This design was run with modified .lib files in place of the original ASAP7 PDK's. Gate delays, capacitances and power were changed (see the excerpt below), so these are not the results of the original ASAP7. The PDK's .lef, .gds and wire RC files are unchanged.

## src/rtl/mem_access_unit.sv

```systemverilog
// Load/store unit on the initiator side of the data-memory port.
// Sub-doubleword stores do a read-modify-write because the memory always writes 8 bytes.
`ifndef D_WORD_WIDTH
`define D_WORD_WIDTH 64
`endif

module mem_access_unit #(
    parameter int DATA_DEPTH = 1024
) (
    input  logic                     clk,
    input  logic                     rst_n,
    input  logic                     req_valid,
    output logic                     req_ready,
    input  logic                     req_write,
    input  logic [1:0]               req_size,
    input  logic                     req_unsigned,
    input  logic [`D_WORD_WIDTH-1:0] req_addr,
    input  logic [`D_WORD_WIDTH-1:0] req_wdata,
    output logic                     rsp_valid,
    output logic [`D_WORD_WIDTH-1:0] rsp_rdata,
    output logic                     rsp_error,
    output logic                     mem_read,
    output logic                     mem_write,
    output logic [`D_WORD_WIDTH-1:0] mem_addr,
    output logic [`D_WORD_WIDTH-1:0] mem_data_wr,
    input  logic [`D_WORD_WIDTH-1:0] mem_data_rd,
    input  logic                     dmem_error
);

    localparam int W = `D_WORD_WIDTH;
    localparam logic [W-1:0] LAST_ADDR = W'(DATA_DEPTH - 8);

    typedef enum logic [2:0] {IDLE, LOAD, ST_RD, ST_WR, RESP} state_t;

    state_t         state;
    logic [W-1:0]   addr_q;
    logic [W-1:0]   wdata_q;
    logic [W-1:0]   merge_q;
    logic [1:0]     size_q;
    logic           uns_q;
    logic           oob;

    function automatic logic [W-1:0] size_mask(input logic [1:0] size);
        case (size)
            2'b00:   return {{(W-8){1'b0}},  8'hFF};
            2'b01:   return {{(W-16){1'b0}}, 16'hFFFF};
            2'b10:   return {{(W-32){1'b0}}, 32'hFFFF_FFFF};
            default: return '1;
        endcase
    endfunction

    function automatic logic [W-1:0] extend_load(input logic [W-1:0] rd,
                                                 input logic [1:0] size,
                                                 input logic uns);
        case (size)
            2'b00:   return {{(W-8){rd[7]   & ~uns}}, rd[7:0]};
            2'b01:   return {{(W-16){rd[15] & ~uns}}, rd[15:0]};
            2'b10:   return {{(W-32){rd[31] & ~uns}}, rd[31:0]};
            default: return rd;
        endcase
    endfunction

    assign oob = req_addr > LAST_ADDR;

    // Strobes come straight from the state register so an async reset kills them at once.
    assign req_ready   = (state == IDLE);
    assign rsp_valid   = (state == RESP);
    assign mem_read    = (state == LOAD) || (state == ST_RD);
    assign mem_write   = (state == ST_WR);
    assign mem_addr    = (state != IDLE) ? addr_q : '0;
    assign mem_data_wr = (state == ST_WR) ? merge_q : '0;

    always_ff @(posedge clk or negedge rst_n) begin
        if (!rst_n) begin
            state     <= IDLE;
            addr_q    <= '0;
            wdata_q   <= '0;
            merge_q   <= '0;
            size_q    <= 2'b00;
            uns_q     <= 1'b0;
            rsp_rdata <= '0;
            rsp_error <= 1'b0;
        end else begin
            case (state)
                IDLE: begin
                    if (req_valid) begin
                        addr_q  <= req_addr;
                        size_q  <= req_size;
                        uns_q   <= req_unsigned;
                        wdata_q <= req_wdata;
                        if (oob) begin
                            rsp_rdata <= '0;
                            rsp_error <= 1'b1;
                            state     <= RESP;
                        end else if (!req_write) begin
                            state <= LOAD;
                        end else if (req_size == 2'b11) begin
                            merge_q <= req_wdata;
                            state   <= ST_WR;
                        end else begin
                            state <= ST_RD;
                        end
                    end
                end
                LOAD: begin
                    rsp_rdata <= extend_load(mem_data_rd, size_q, uns_q);
                    rsp_error <= dmem_error;
                    state     <= RESP;
                end
                ST_RD: begin
                    merge_q <= (mem_data_rd & ~size_mask(size_q)) | (wdata_q & size_mask(size_q));
                    if (dmem_error) begin
                        rsp_rdata <= '0;
                        rsp_error <= 1'b1;
                        state     <= RESP;
                    end else begin
                        state <= ST_WR;
                    end
                end
                ST_WR: begin
                    rsp_rdata <= '0;
                    rsp_error <= dmem_error;
                    state     <= RESP;
                end
                RESP:    state <= IDLE;
                default: state <= IDLE;
            endcase
        end
    end

endmodule

```

## config.mk

```make
export PLATFORM = asap7
export DESIGN_NAME = mem_access_unit
export DESIGN_NICKNAME = d
export VERILOG_FILES = /design/src/rtl/mem_access_unit.sv
export SDC_FILE = /design/constraint.sdc
export NUM_CORES = 1
export LEC_CHECK = 0
export BC_NLDM_LIB_FILES = /design/modified/asap7sc7p5t_AO_RVT_FF_nldm_211120.lib /design/modified/asap7sc7p5t_INVBUF_RVT_FF_nldm_220122.lib /design/modified/asap7sc7p5t_OA_RVT_FF_nldm_211120.lib /design/modified/asap7sc7p5t_SIMPLE_RVT_FF_nldm_211120.lib /design/modified/asap7sc7p5t_SEQ_RVT_FF_nldm_220123.lib
export BUFFER_PORTS_ARGS = -buffer_cell BUFx2_ASAP7_75t_R
export CAP_MARGIN = 20
export CORE_MARGIN = 2
export CORE_UTILIZATION = 51
export CORNER = BC
export DETAILED_ROUTE_END_ITERATION = 16
export GPL_TIMING_DRIVEN = 0
export PLACE_DENSITY = 0.77
export SETUP_SLACK_MARGIN = 20.0
export SLEW_MARGIN = 30
export SYNTH_ARGS = -nofsm -noshare
export SYNTH_HDL_FRONTEND = slang
export SYNTH_SLANG_ARGS = --single-unit
```

## constraint.sdc

```tcl
# times in ps, capacitances in fF
create_clock -name clk -period 700 [get_ports clk]
set_clock_uncertainty 15 [all_clocks]
set_input_delay 140 -clock clk [delete_from_list [all_inputs] [get_ports clk]]
set_output_delay 140 -clock clk [all_outputs]
set_load 10 [all_outputs]
```

## asap7_excerpts/config.mk

```make
# From asap7/config.mk (excerpt)
# The design's config.mk overrides what is set with ?=.
export DONT_USE_CELLS          = *x1p*_ASAP7* *xp*_ASAP7*
export DONT_USE_CELLS          += SDF* ICG*
export IO_PLACER_H             ?= M4
export IO_PLACER_V             ?= M5
export MIN_ROUTING_LAYER       ?= M2
export MIN_CLK_ROUTING_LAYER   ?= M4
export MAX_ROUTING_LAYER       ?= M7
```

## asap7_excerpts/tech.lef

```lef
# From asap7/lef/asap7_tech_1x_201209.lef (excerpt)
LAYER M1
  TYPE ROUTING ;
  DIRECTION VERTICAL ;
  PITCH 0.036 ;
  WIDTH 0.018 ;
END M1
LAYER M2
  TYPE ROUTING ;
  DIRECTION HORIZONTAL ;
  WIDTH 0.018 ;
  PITCH 0.045 0.036 ;
END M2
LAYER M3
  TYPE ROUTING ;
  DIRECTION VERTICAL ;
  PITCH 0.036 ;
  WIDTH 0.018 ;
END M3
LAYER M4
  TYPE ROUTING ;
  DIRECTION HORIZONTAL ;
  PITCH 0.048 ;
  WIDTH 0.024 ;
END M4
LAYER M5
  TYPE ROUTING ;
  DIRECTION VERTICAL ;
  PITCH 0.048 ;
  WIDTH 0.024 ;
END M5
LAYER M6
  TYPE ROUTING ;
  DIRECTION HORIZONTAL ;
  PITCH 0.064 ;
  WIDTH 0.032 ;
END M6
LAYER M7
  TYPE ROUTING ;
  DIRECTION VERTICAL ;
  PITCH 0.064 ;
  WIDTH 0.032 ;
  TYPE ROUTING ;
  DIRECTION VERTICAL ;
END M7
# From asap7/lef/asap7sc7p5t_28_R_1x_220121a.lef (excerpt)
SITE asap7sc7p5t
  CLASS CORE ;
  SIZE 0.054 BY 0.270 ;
END asap7sc7p5t
```

## asap7_excerpts/setRC.tcl

```tcl
# From asap7/setRC.tcl (excerpt)
# Resistance in kohm and capacitance in fF, per um of wire. Final timing uses extracted values instead.
set_layer_rc -layer M2 -resistance 4.62311E-02 -capacitance 1.84542E-01
set_layer_rc -layer M3 -resistance 3.63251E-02 -capacitance 1.53955E-01
set_layer_rc -layer M4 -resistance 2.03083E-02 -capacitance 1.89434E-01
set_layer_rc -layer M5 -resistance 1.93005E-02 -capacitance 1.71593E-01
set_layer_rc -layer M6 -resistance 1.18619E-02 -capacitance 1.76146E-01
set_layer_rc -layer M7 -resistance 1.25311E-02 -capacitance 1.47030E-01
set_wire_rc -signal -resistance 3.23151E-02 -capacitance 1.73323E-01
set_wire_rc -clock -resistance 5.13971E-02 -capacitance 1.44549E-01
```

## asap7_excerpts/modified/cells.lib

```liberty
/* Modified .lib (not the original ASAP7 values) */
/* An excerpt, not the whole library; the values are the modified ones that the flow read. Cells:
   for some kinds of gate, the type with the most total area after synthesis. Some cells of the
   worst setup path after synthesis are included. Some of that path's arcs have their delay table,
   with only the index points near the path's slews and loads. Further tables are examples, with
   their first few index points only. All files have the units and conditions of the first.
   Everything else is left out. */
/* /design/modified/asap7sc7p5t_AO_RVT_FF_nldm_211120.lib (modified) */
library (asap7sc7p5t_AO_RVT_FF_nldm_211120) {
  delay_model : table_lookup;
  capacitive_load_unit (1,ff);
  leakage_power_unit : "1pW";
  time_unit : "1ps";
  voltage_unit : "1V";
  nom_voltage : 0.77;
  lu_table_template (delay_template_7x7_x1) {
    variable_1 : input_net_transition;
    variable_2 : total_output_net_capacitance;
  }
  power_lut_template (power_template_7x7_x1) {
    variable_1 : input_transition_time;
    variable_2 : total_output_net_capacitance;
  }
  cell (AO21x1_ASAP7_75t_R) {
    area : 0.08748;
    leakage_power () {
      value : 85.2957;
    }
    pin (Y) {
      direction : output;
      function : "(A1 * A2) + (B)";
      max_capacitance : 46.08;
      timing () {
        related_pin : "A1";
        timing_sense : positive_unate;
        timing_type : combinational;
        cell_rise (delay_template_7x7_x1) {
          index_1 ("5, 10, 20");
          index_2 ("0.72, 1.44");
          values ( \
            "20.4271, 24.1955", \
            "21.8816, 25.6561", \
            "24.2898, 28.1333" \
          );
        }
      }
      internal_power () {
        related_pin : "B";
        when : "(!A1 * !A2)";
        rise_power (power_template_7x7_x1) {
          index_1 ("5, 10, 20");
          index_2 ("0.72, 1.44");
          values ( \
            "0.144493, 0.151291", \
            "0.137555, 0.143149", \
            "0.133493, 0.138563" \
          );
        }
      }
    }
    pin (A1) {
      direction : input;
      capacitance : 0.626208;
    }
    pin (A2) {
      direction : input;
      capacitance : 0.640515;
    }
    pin (B) {
      direction : input;
      capacitance : 0.640808;
    }
  }
}
/* /design/modified/asap7sc7p5t_INVBUF_RVT_FF_nldm_220122.lib (modified) */
library (asap7sc7p5t_INVBUF_RVT_FF_nldm_211120) {
  lu_table_template (delay_template_7x7_x1) {
    variable_1 : input_net_transition;
    variable_2 : total_output_net_capacitance;
  }
  cell (BUFx2_ASAP7_75t_R) {
    area : 0.0729;
    leakage_power () {
      value : 142.645;
    }
    pin (Y) {
      direction : output;
      function : "A";
      max_capacitance : 92.16;
      timing () {
        related_pin : "A";
        timing_sense : positive_unate;
        timing_type : combinational;
        cell_fall (delay_template_7x7_x1) {
          index_1 ("10, 20, 40");
          index_2 ("5.76, 11.52, 23.04, 46.08");
          values ( \
            "36.1738, 48.1105, 71.2851, 117.338", \
            "41.5695, 53.4335, 76.5954, 122.679", \
            "50.192, 62.2119, 85.4033, 131.449" \
          );
        }
      }
    }
    pin (A) {
      direction : input;
      capacitance : 0.727073;
    }
  }
  cell (INVx1_ASAP7_75t_R) {
    area : 0.04374;
    leakage_power () {
      value : 32.6162;
    }
    pin (Y) {
      direction : output;
      function : "!A";
      max_capacitance : 46.08;
      timing () {
        related_pin : "A";
        timing_sense : negative_unate;
        timing_type : combinational;
        cell_fall (delay_template_7x7_x1) {
          index_1 ("40, 80");
          index_2 ("0.72, 1.44, 2.88, 5.76");
          values ( \
            "12.9979, 18.0932, 25.9851, 37.8774", \
            "16.1325, 22.9697, 33.3892, 49.5214" \
          );
        }
      }
    }
    pin (A) {
      direction : input;
      capacitance : 0.875156;
    }
  }
}
/* /design/modified/asap7sc7p5t_OA_RVT_FF_nldm_211120.lib (modified) */
library (asap7sc7p5t_OA_RVT_FF_nldm_211120) {
  lu_table_template (delay_template_7x7_x1) {
    variable_1 : input_net_transition;
    variable_2 : total_output_net_capacitance;
  }
  cell (OA211x2_ASAP7_75t_R) {
    area : 0.11664;
    leakage_power () {
      value : 153.818;
    }
    pin (Y) {
      direction : output;
      function : "(A1 * B * C) + (A2 * B * C)";
      max_capacitance : 92.16;
      timing () {
        related_pin : "A1";
        timing_sense : positive_unate;
        timing_type : combinational;
        cell_rise (delay_template_7x7_x1) {
          index_1 ("5, 10");
          index_2 ("1.44, 2.88, 5.76");
          values ( \
            "34.459, 39.5934, 48.0735", \
            "36.9861, 41.9502, 50.471" \
          );
        }
      }
    }
    pin (A1) {
      direction : input;
      capacitance : 0.665634;
    }
    pin (A2) {
      direction : input;
      capacitance : 0.701615;
    }
    pin (B) {
      direction : input;
      capacitance : 0.537531;
    }
    pin (C) {
      direction : input;
      capacitance : 0.550131;
    }
  }
}
/* /design/modified/asap7sc7p5t_SIMPLE_RVT_FF_nldm_211120.lib (modified) */
library (asap7sc7p5t_SIMPLE_RVT_FF_nldm_250407) {
  lu_table_template (delay_template_7x7) {
    variable_1 : input_net_transition;
    variable_2 : total_output_net_capacitance;
  }
  power_lut_template (power_template_7x7) {
    variable_1 : input_transition_time;
    variable_2 : total_output_net_capacitance;
  }
  cell (AND2x2_ASAP7_75t_R) {
    area : 0.08748;
    cell_leakage_power : 119.72;
    leakage_power () {
      value : 119.72;
    }
    pin (Y) {
      direction : output;
      function : "(A * B)";
      max_capacitance : 92.16;
      timing () {
        related_pin : "A";
        timing_sense : positive_unate;
        timing_type : combinational;
        cell_fall (delay_template_7x7) {
          index_1 ("40, 80");
          index_2 ("1.44, 2.88");
          values ( \
            "31.8536, 34.847", \
            "41.3258, 44.569" \
          );
        }
      }
    }
    pin (A) {
      direction : input;
      capacitance : 0.656011;
    }
    pin (B) {
      direction : input;
      capacitance : 0.669333;
    }
  }
  cell (NAND2x1_ASAP7_75t_R) {
    area : 0.08748;
    cell_leakage_power : 115.376;
    leakage_power () {
      value : 115.376;
    }
    pin (Y) {
      direction : output;
      function : "(!A) + (!B)";
      max_capacitance : 46.08;
      timing () {
        related_pin : "B";
        timing_sense : negative_unate;
        timing_type : combinational;
        cell_rise (delay_template_7x7) {
          index_1 ("20, 40");
          index_2 ("1.44, 2.88, 5.76");
          values ( \
            "22.9836, 30.904, 44.7829", \
            "30.4121, 40.81, 57.0768" \
          );
        }
      }
    }
    pin (A) {
      direction : input;
      capacitance : 1.28399;
    }
    pin (B) {
      direction : input;
      capacitance : 1.28585;
    }
  }
  cell (NOR2x1_ASAP7_75t_R) {
    area : 0.08748;
    cell_leakage_power : 55.9649;
    leakage_power () {
      value : 55.9649;
    }
    pin (Y) {
      direction : output;
      function : "(!A * !B)";
      max_capacitance : 46.08;
      timing () {
        related_pin : "B";
        timing_sense : negative_unate;
        timing_type : combinational;
        cell_rise (delay_template_7x7) {
          index_1 ("40, 80, 160");
          index_2 ("2.88, 5.76, 11.52");
          values ( \
            "25.3339, 36.409, 54.5902", \
            "32.7033, 47.2414, 69.6216", \
            "42.2124, 61.3647, 90.9634" \
          );
        }
      }
      internal_power () {
        related_pin : "B";
        rise_power (power_template_7x7) {
          index_1 ("5, 10, 20");
          index_2 ("0.72, 1.44");
          values ( \
            "0.664366, 0.679719", \
            "0.647295, 0.660028", \
            "0.644279, 0.650739" \
          );
        }
      }
    }
    pin (A) {
      direction : input;
      capacitance : 1.59058;
    }
    pin (B) {
      direction : input;
      capacitance : 1.61212;
    }
  }
  cell (OR3x1_ASAP7_75t_R) {
    area : 0.08748;
    cell_leakage_power : 77.9032;
    leakage_power () {
      value : 77.9032;
    }
    pin (Y) {
      direction : output;
      function : "(A) + (B) + (C)";
      max_capacitance : 46.08;
      timing () {
        related_pin : "A";
        timing_sense : positive_unate;
        timing_type : combinational;
        cell_rise (delay_template_7x7) {
          index_1 ("5, 10, 20");
          index_2 ("0.72, 1.44, 2.88");
          values ( \
            "13.9797, 16.8925, 22.3521", \
            "15.9491, 18.8656, 24.3356", \
            "18.639, 21.5975, 27.1425" \
          );
        }
      }
    }
    pin (A) {
      direction : input;
      capacitance : 0.862877;
    }
    pin (B) {
      direction : input;
      capacitance : 0.809407;
    }
    pin (C) {
      direction : input;
      capacitance : 0.853074;
    }
  }
  cell (TIEHIx1_ASAP7_75t_R) {
    area : 0.04374;
    cell_leakage_power : 1.03782;
    leakage_power () {
      value : 1.03782;
    }
    pin (H) {
      direction : output;
      function : "1";
    }
  }
}
/* /design/modified/asap7sc7p5t_SEQ_RVT_FF_nldm_220123.lib (modified) */
library (asap7sc7p5t_SEQ_RVT_FF_nldm_220123) {
  lu_table_template (delay_template_7x7) {
    variable_1 : input_net_transition;
    variable_2 : total_output_net_capacitance;
  }
  power_lut_template (passive_power_template_7x1) {
    variable_1 : input_transition_time;
  }
  cell (DFFASRHQNx1_ASAP7_75t_R) {
    area : 0.37908;
    leakage_power () {
      value : 301.26;
    }
    pin (QN) {
      direction : output;
      function : "IQN";
      max_capacitance : 46.08;
      timing () {
        related_pin : "CLK";
        timing_sense : non_unate;
        timing_type : rising_edge;
        cell_fall (delay_template_7x7) {
          index_1 ("5, 10");
          index_2 ("2.88, 5.76, 11.52, 23.04");
          values ( \
            "69.1998, 83.4571, 106.45, 147.494", \
            "71.4759, 85.7289, 108.721, 149.73" \
          );
        }
      }
    }
    pin (CLK) {
      direction : input;
      capacitance : 0.644035;
      internal_power () {
        when : "(!D * !RESETN * !SETN * !QN)";
        rise_power (passive_power_template_7x1) {
          index_1 ("5, 10, 20");
          values ( \
            "0.317775, 0.313177, 0.308723" \
          );
        }
      }
    }
    pin (D) {
      direction : input;
      capacitance : 0.797989;
    }
    pin (RESETN) {
      direction : input;
      capacitance : 1.02772;
    }
    pin (SETN) {
      direction : input;
      capacitance : 1.49051;
    }
    ff (IQN,IQNN) {
      clear : "!SETN";
      clocked_on : "CLK";
      next_state : "!D";
      preset : "!RESETN";
    }
  }
}
```

(results with the modified .lib)
After elaboration in Yosys (flattened, before gate mapping)
Cells that the tools add are included.
{ "word_totals": {"ff_bits": 263, "in_bits": 200, "word_cells": 66} }
{ "classes": {"magnitude_cmp": 1, "eq_ne": 13, "muxes": 24, "n_bitwise": 8, "reduce_logical": 12} }
{ "ops": {"columns": ["cell", "count"], "rows": [
  ["64-bit two-way mux", 10],
  ["64-bit case mux with 3 select lines", 2],
  ["64-bit case mux with 4 select lines", 1],
  ["64-bit AND", 2],
  ["64-bit case mux with 2 select lines", 1],
  ["64-bit by 10-bit > comparator with 1-bit output, second input constant", 1],
  ["64-bit NOT", 1],
  ["64-bit bitwise OR", 1],
  ["3-bit two-way mux", 3],
  ["3-bit case mux with 3 select lines", 1],
  ["4-bit AND reduction", 2],
  ["3-bit by 2-bit equality test with 1-bit output, second input constant", 2],
  ["2-bit by 1-bit != test with 1-bit output, second input constant", 3],
  ["2-bit != test, second input constant", 3],
  ["3-bit nonzero test", 2],
  ["5-bit AND reduction", 1],
  ["2-bit equality test, second input constant", 2],
  ["1-bit two-way mux", 4],
  ["4-bit nonzero test", 1],
  ["1-bit AND", 3],
  ["3-bit by 1-bit equality test with 1-bit output, second input constant", 1],
  ["3-bit equality test, second input constant", 1],
  ["3-bit logical NOT", 1],
  ["1-bit case mux with 3 select lines", 1],
  ["other kinds (8)", 8]
]} }

Logic depth before layout (Yosys ltp)
{ "logic_depth": {"word_depth": 7, "mapped_depth": 9, "mapped_depth_nobuf": 5} }

Worst setup path after synthesis
Ideal clock, no wire load.
{ "synth_path": {"path_kind": "register to output", "startpoint": "register state[2]", "endpoint": "output port mem_addr[10]", "t_arrival_ps": 401.0, "t_required_ps": 545.0, "path_slack_ps": 144.0, "path_stages_with_launch": 8, "cell_sequence": "DFFASRHQNx1 AND2x2 BUFx3 NAND2x1 INVx1 BUFx3 BUFx2 NOR2x1"} }
{ "synth_between": {"elab_chain_len": 2} }
{ "synth_lines": {"columns": ["item", "line", "rtl"], "rows": [
  ["start: declaration", "35", "state_t state;"],
  ["start signal: assignment", "75", "state <= IDLE;"],
  ["start signal: assignment", "94", "state <= RESP;"],
  ["start signal: assignment", "96", "state <= LOAD;"],
  ["3-bit nonzero test", "70", "assign mem_addr = (state != IDLE) ? addr_q : '0;"],
  ["64-bit two-way mux", "70", null],
  ["end: declaration", "24", "output logic [`D_WORD_WIDTH-1:0] mem_addr,"]
]} }
No other way between the ends.

Worst setup path after layout
{ "layout_path": {"startpoint": "register state[1]", "endpoint": "output port mem_data_wr[32]"} }
{ "layout_between": {"elab_chain_len": 2} }
{ "layout_lines": {"columns": ["item", "line", "rtl"], "rows": [
  ["3-bit by 2-bit equality test with 1-bit output", "71", "assign mem_data_wr = (state == ST_WR) ? merge_q : '0;"],
  ["64-bit two-way mux", "71", null],
  ["end: declaration", "25", "output logic [`D_WORD_WIDTH-1:0] mem_data_wr,"]
]} }
No other way between the ends.

The excerpt's cells in the synthesized netlist
{ "synth_cell_usage": {"columns": ["lib_cell", "count", "total_area_um2"], "rows": [
  ["DFFASRHQNx1", 263, 99.698],
  ["NOR2x1", 294, 25.719],
  ["AO21x1", 271, 23.707],
  ["BUFx2", 133, 9.696],
  ["OA211x2", 72, 8.398],
  ["INVx1", 170, 7.436],
  ["NAND2x1", 55, 4.811],
  ["AND2x2", 46, 4.024],
  ["OR3x1", 32, 2.799],
  ["TIEHIx1", 1, 0.044],
  ["types not in the excerpt (22)", 326, 39.483],
  ["all cells", 1663, 225.815]
]} }

Worst setup path after synthesis, arc by arc
Ideal clock, no wire load.
{ "synth_launch": {"path_kind": "register to output", "launch_clk_at_ps": 0.0} }
{ "synth_arcs": {"columns": ["lib_cell", "arc", "edge_in_out", "input_transition_ps", "output_load_fF", "arc_delay_ps"], "rows": [
  ["DFFASRHQNx1", "CLK -> QN", "rise -> fall", 0.0, 6.17, 82.8],
  ["AND2x2", "A -> Y", "fall -> fall", 62.7, 2.22, 38.9],
  ["BUFx3", "A -> Y", "fall -> fall", 13.9, 7.21, 35.3],
  ["NAND2x1", "B -> Y", "fall -> rise", 26.1, 3.38, 36.5],
  ["INVx1", "A -> Y", "rise -> fall", 52.1, 2.36, 25.1],
  ["BUFx3", "A -> Y", "fall -> fall", 31.6, 11.68, 49.9],
  ["BUFx2", "A -> Y", "fall -> fall", 39.0, 16.09, 71.0],
  ["NOR2x1", "B -> Y", "fall -> rise", 73.6, 10.00, 61.5]
]} }
{ "synth_capture": {"t_arrival_ps": 401.0, "t_required_ps": 545.0, "path_slack_ps": 144.0} }

(results with the modified .lib)
==> metrics <==
number of synthesized register bits about 260; Clk Latency, worst-skew pair around 160 ps; I/O pin cnt roughly 400; remaining max-slew budget at the tightest pin roughly 37%; minimum setup slack in the final design 35.7 ps; largest voltage drop on the vdd net around 2.3 mV; Post-route DRC 0; vias per cell about 7.4; Power Dens Cells 5050 nW/um2; Worst path most repeated cell BUFx6f; crit start category register; maximum number of pins on one net before global-route repair 47; outcome finished, final reports clean; number of nets in the finished design between 2k and 3k; critical path type register to output pin; post-synthesis cell type with the largest combined area DFFASRHQNx1; fraction of post-synthesis cell area in the top cell type by area 44.2%; maximum achievable frequency ~1500 MHz; global-route usage over all layers a little over an eighth; count of cell types in the netlist 32; maximum cell stage delay along the critical path about 75 ps; die boundary width 25.0 um; Tightest Pin Transition 203 ps; biggest fanout along the worst timing path 10; total gr overflow 0; part of the cycle the worst path needs 94.9%; Hold Crit Class primary input to register; cell count after placement 2481; critical path data arrival time 509 ps; Antenna Diode Count 0; cell row count 77; synth top area cells DFFASRHQNx1 (44%), NOR2x1 (11%), AO21x1 (10%); WL final 7130 um; Final Hold Slack 15.9 ps; area of the core 436 um2; Avg Inst Size Synth 0.136 um2; Initial DRC Count 468; layout cell share with drive strength beyond 1 38.8%; Netlist Area Pre-Place 226 um2; async set-reset flop share out of synthesis 100%; cells along the critical path BUFx6f -> BUFx4f -> OR3x2 -> BUFx6f -> BUFx12f -> NOR2x1 -> BUFx3; WL/cell 2.65 um; number of optimization iterations in the first detailed-route pass 4; final max-slew violation count 0; initial standard-cell utilization of the core 51.8%; max-cap violation count 0; unrepaired setup endpoints after global routing no; ranking of synthesized cells by instance count NOR2x1 (294), AO21x1 (271), DFFASRHQNx1 (263), INVx1 (170), BUFx2 (133); vias post-DR 20.0k; die area between 600 and 700 um2; warnings from Yosys 1; slowest cell on the critical path DFFASRHQNx1; Setup WS pre-CTS about 83 ps; most common cell in the synthesized netlist NOR2x1; number of sinks handled by clock tree synthesis between 200 and 300; synthesized instance count ~1.7k; number of port buffers 396; leakage power 224 nW; data required time at the worst endpoint 545 ps; global-route wire length before repair 10400 um; Root Driver BUFx4; number of failing hold endpoints at the final stage 0; die outline height 25.0 um; Setup Viol. Count Final 0; residual antenna-violating net count after detailed routing 0; share of the yosys chip area belonging to registers 44.2%; final HPWL from detailed placement 5560 um; Worst setup EP type output pin; placer's final routability congestion estimate 0.616; number of global-route vias before repair approximately 18k; minimum clock period after layout 664 ps; clock-pin slew on the worst setup and hold paths 28 ps; buffers from clock root to sink, at most 3; synthesis-to-finish area growth 31.6%; number of standard cells in the final layout excluding fillers 2692; number of CTS-inserted buffers 29; TritonCTS clock tree built; ys flop type DFFASRHQNx1; number of levels the H-tree was split into 1
==> sequential cells by signal (all words and copies together), names as in the netlist <==
signal     flops
addr_q        64
merge_q       64
rsp_rdata     64
wdata_q       64
state          3
size_q         2
rsp_error      1
uns_q          1
==> stage by stage <==
stage / utilization (%) / total power, mW / instance area (um2) / setup TNS [ps]
detailed placement: 62.8 / 0.919 / 273 / 0
floorplan: - / 0.807 / 237 / 0
global route: 68.2 / 1.54 / 297 / 0
global placement: 62.1 / 0.913 / 271 / -28012
CTS: 68.0 / 1.50 / 296 / 0
finish: 68.2 / 1.50 / 297 / 0
==> cells by family (layout without fill, tap and decap cells) <==
| family | Yosys count | after routing | synth area share [%] |
|---|---|---|---|
| other | 1 | 263 | 0.0194 |
| buffers and inverters | 323 | 936 | 8.58 |
| and+or+nand+nor | 517 | 517 | 20.6 |
| DFF | 263 | 263 | 44.2 |
| AOI/OAI and AO/OA | 559 | 559 | 26.7 |
==> where the power goes <==
part / switching (mW) / internal, mW
sequential: 0.0566 / 0.424
clock: 0.252 / 0.295
combinational: 0.250 / 0.222
total: 0.558 / 0.942
==> critical path: cells and delay by family (launching register included) <==
| kind | cells | cell delay [ps] |
|---|---|---|
| simple gates | 2 | 69 |
| buf+inv | 5 | 202 |
| flops | 1 | 75 |
==> cells in the final DEF, fill, tap and decap left out, types with 17 or more instances in the layout <==
master,n
BUFx4f,19
AND2x2,46
INVx1,168
BUFx6f,17
BUFx2,553
OAI22x1,48
AND3x1,38
AO21x1,271
NOR2x1,294
BUFx3,116
BUFx8,27
OA21x2,75
OR3x1,31
DFFASRHQNx1,263
AO32x1,42
TIEHIx1,263
OA211x2,72
NAND2x1,53
==> what timing repair did <==
| action | 4_1_cts | 5_1_grt |
|---|---|---|
| setup endpoints to repair | 126 | 94 |
| cloned | 5 | 2 |
| gates resized for setup | 176 | 25 |
| hold endpoints to repair | 167 | 3 |
| pin swaps | 2 | 1 |
| setup buffers | 9 | 1 |
| hold buffers | 140 | 3 |
==> path summary, 6_finish.rpt <==
check                                     startpoint                        end  slack (ps)  cells past startpoint
setup / recovery                state[1]$_DFFE_PN0P_            mem_data_wr[32]          36                      7
hold / removal                          req_addr[58]     addr_q[58]$_DFFE_PN0P_          16                      3
setup reg to reg                state[0]$_DFFE_PN0P_    merge_q[40]$_DFFE_PN0P_         210                      9
hold reg to reg            rsp_rdata[27]$_DFFE_PN0P_  rsp_rdata[27]$_DFFE_PN0P_          70                      2
max in group asynchronous                      rst_n     addr_q[21]$_DFFE_PN0P_         449                      5
min in group asynchronous                      rst_n    merge_q[62]$_DFFE_PN0P_          30                      3
==> routing by layer <==
layer,global-route usage [%],vias up,wire [um]
M7,0,-,0
M4,5.72,307,1250
M6,0,0,4
M2,28.8,10600,2180
M1,-,7151,-
M5,4.15,6,395
M3,25.8,1926,3290
==> area by class of cell <==
type,count,area [um2]
fillers,2308,138
tie cells,263,11.5
inverters,170,7.48
well taps,154,4.49
plain buffers,153,14.4
clock inverters,11,0.671
clock buffers,40,5.96
repair buffers,562,46.1
flip-flops and latches,263,99.7
multi-input cells,1076,107
Power figures use the tool's default switching activity.
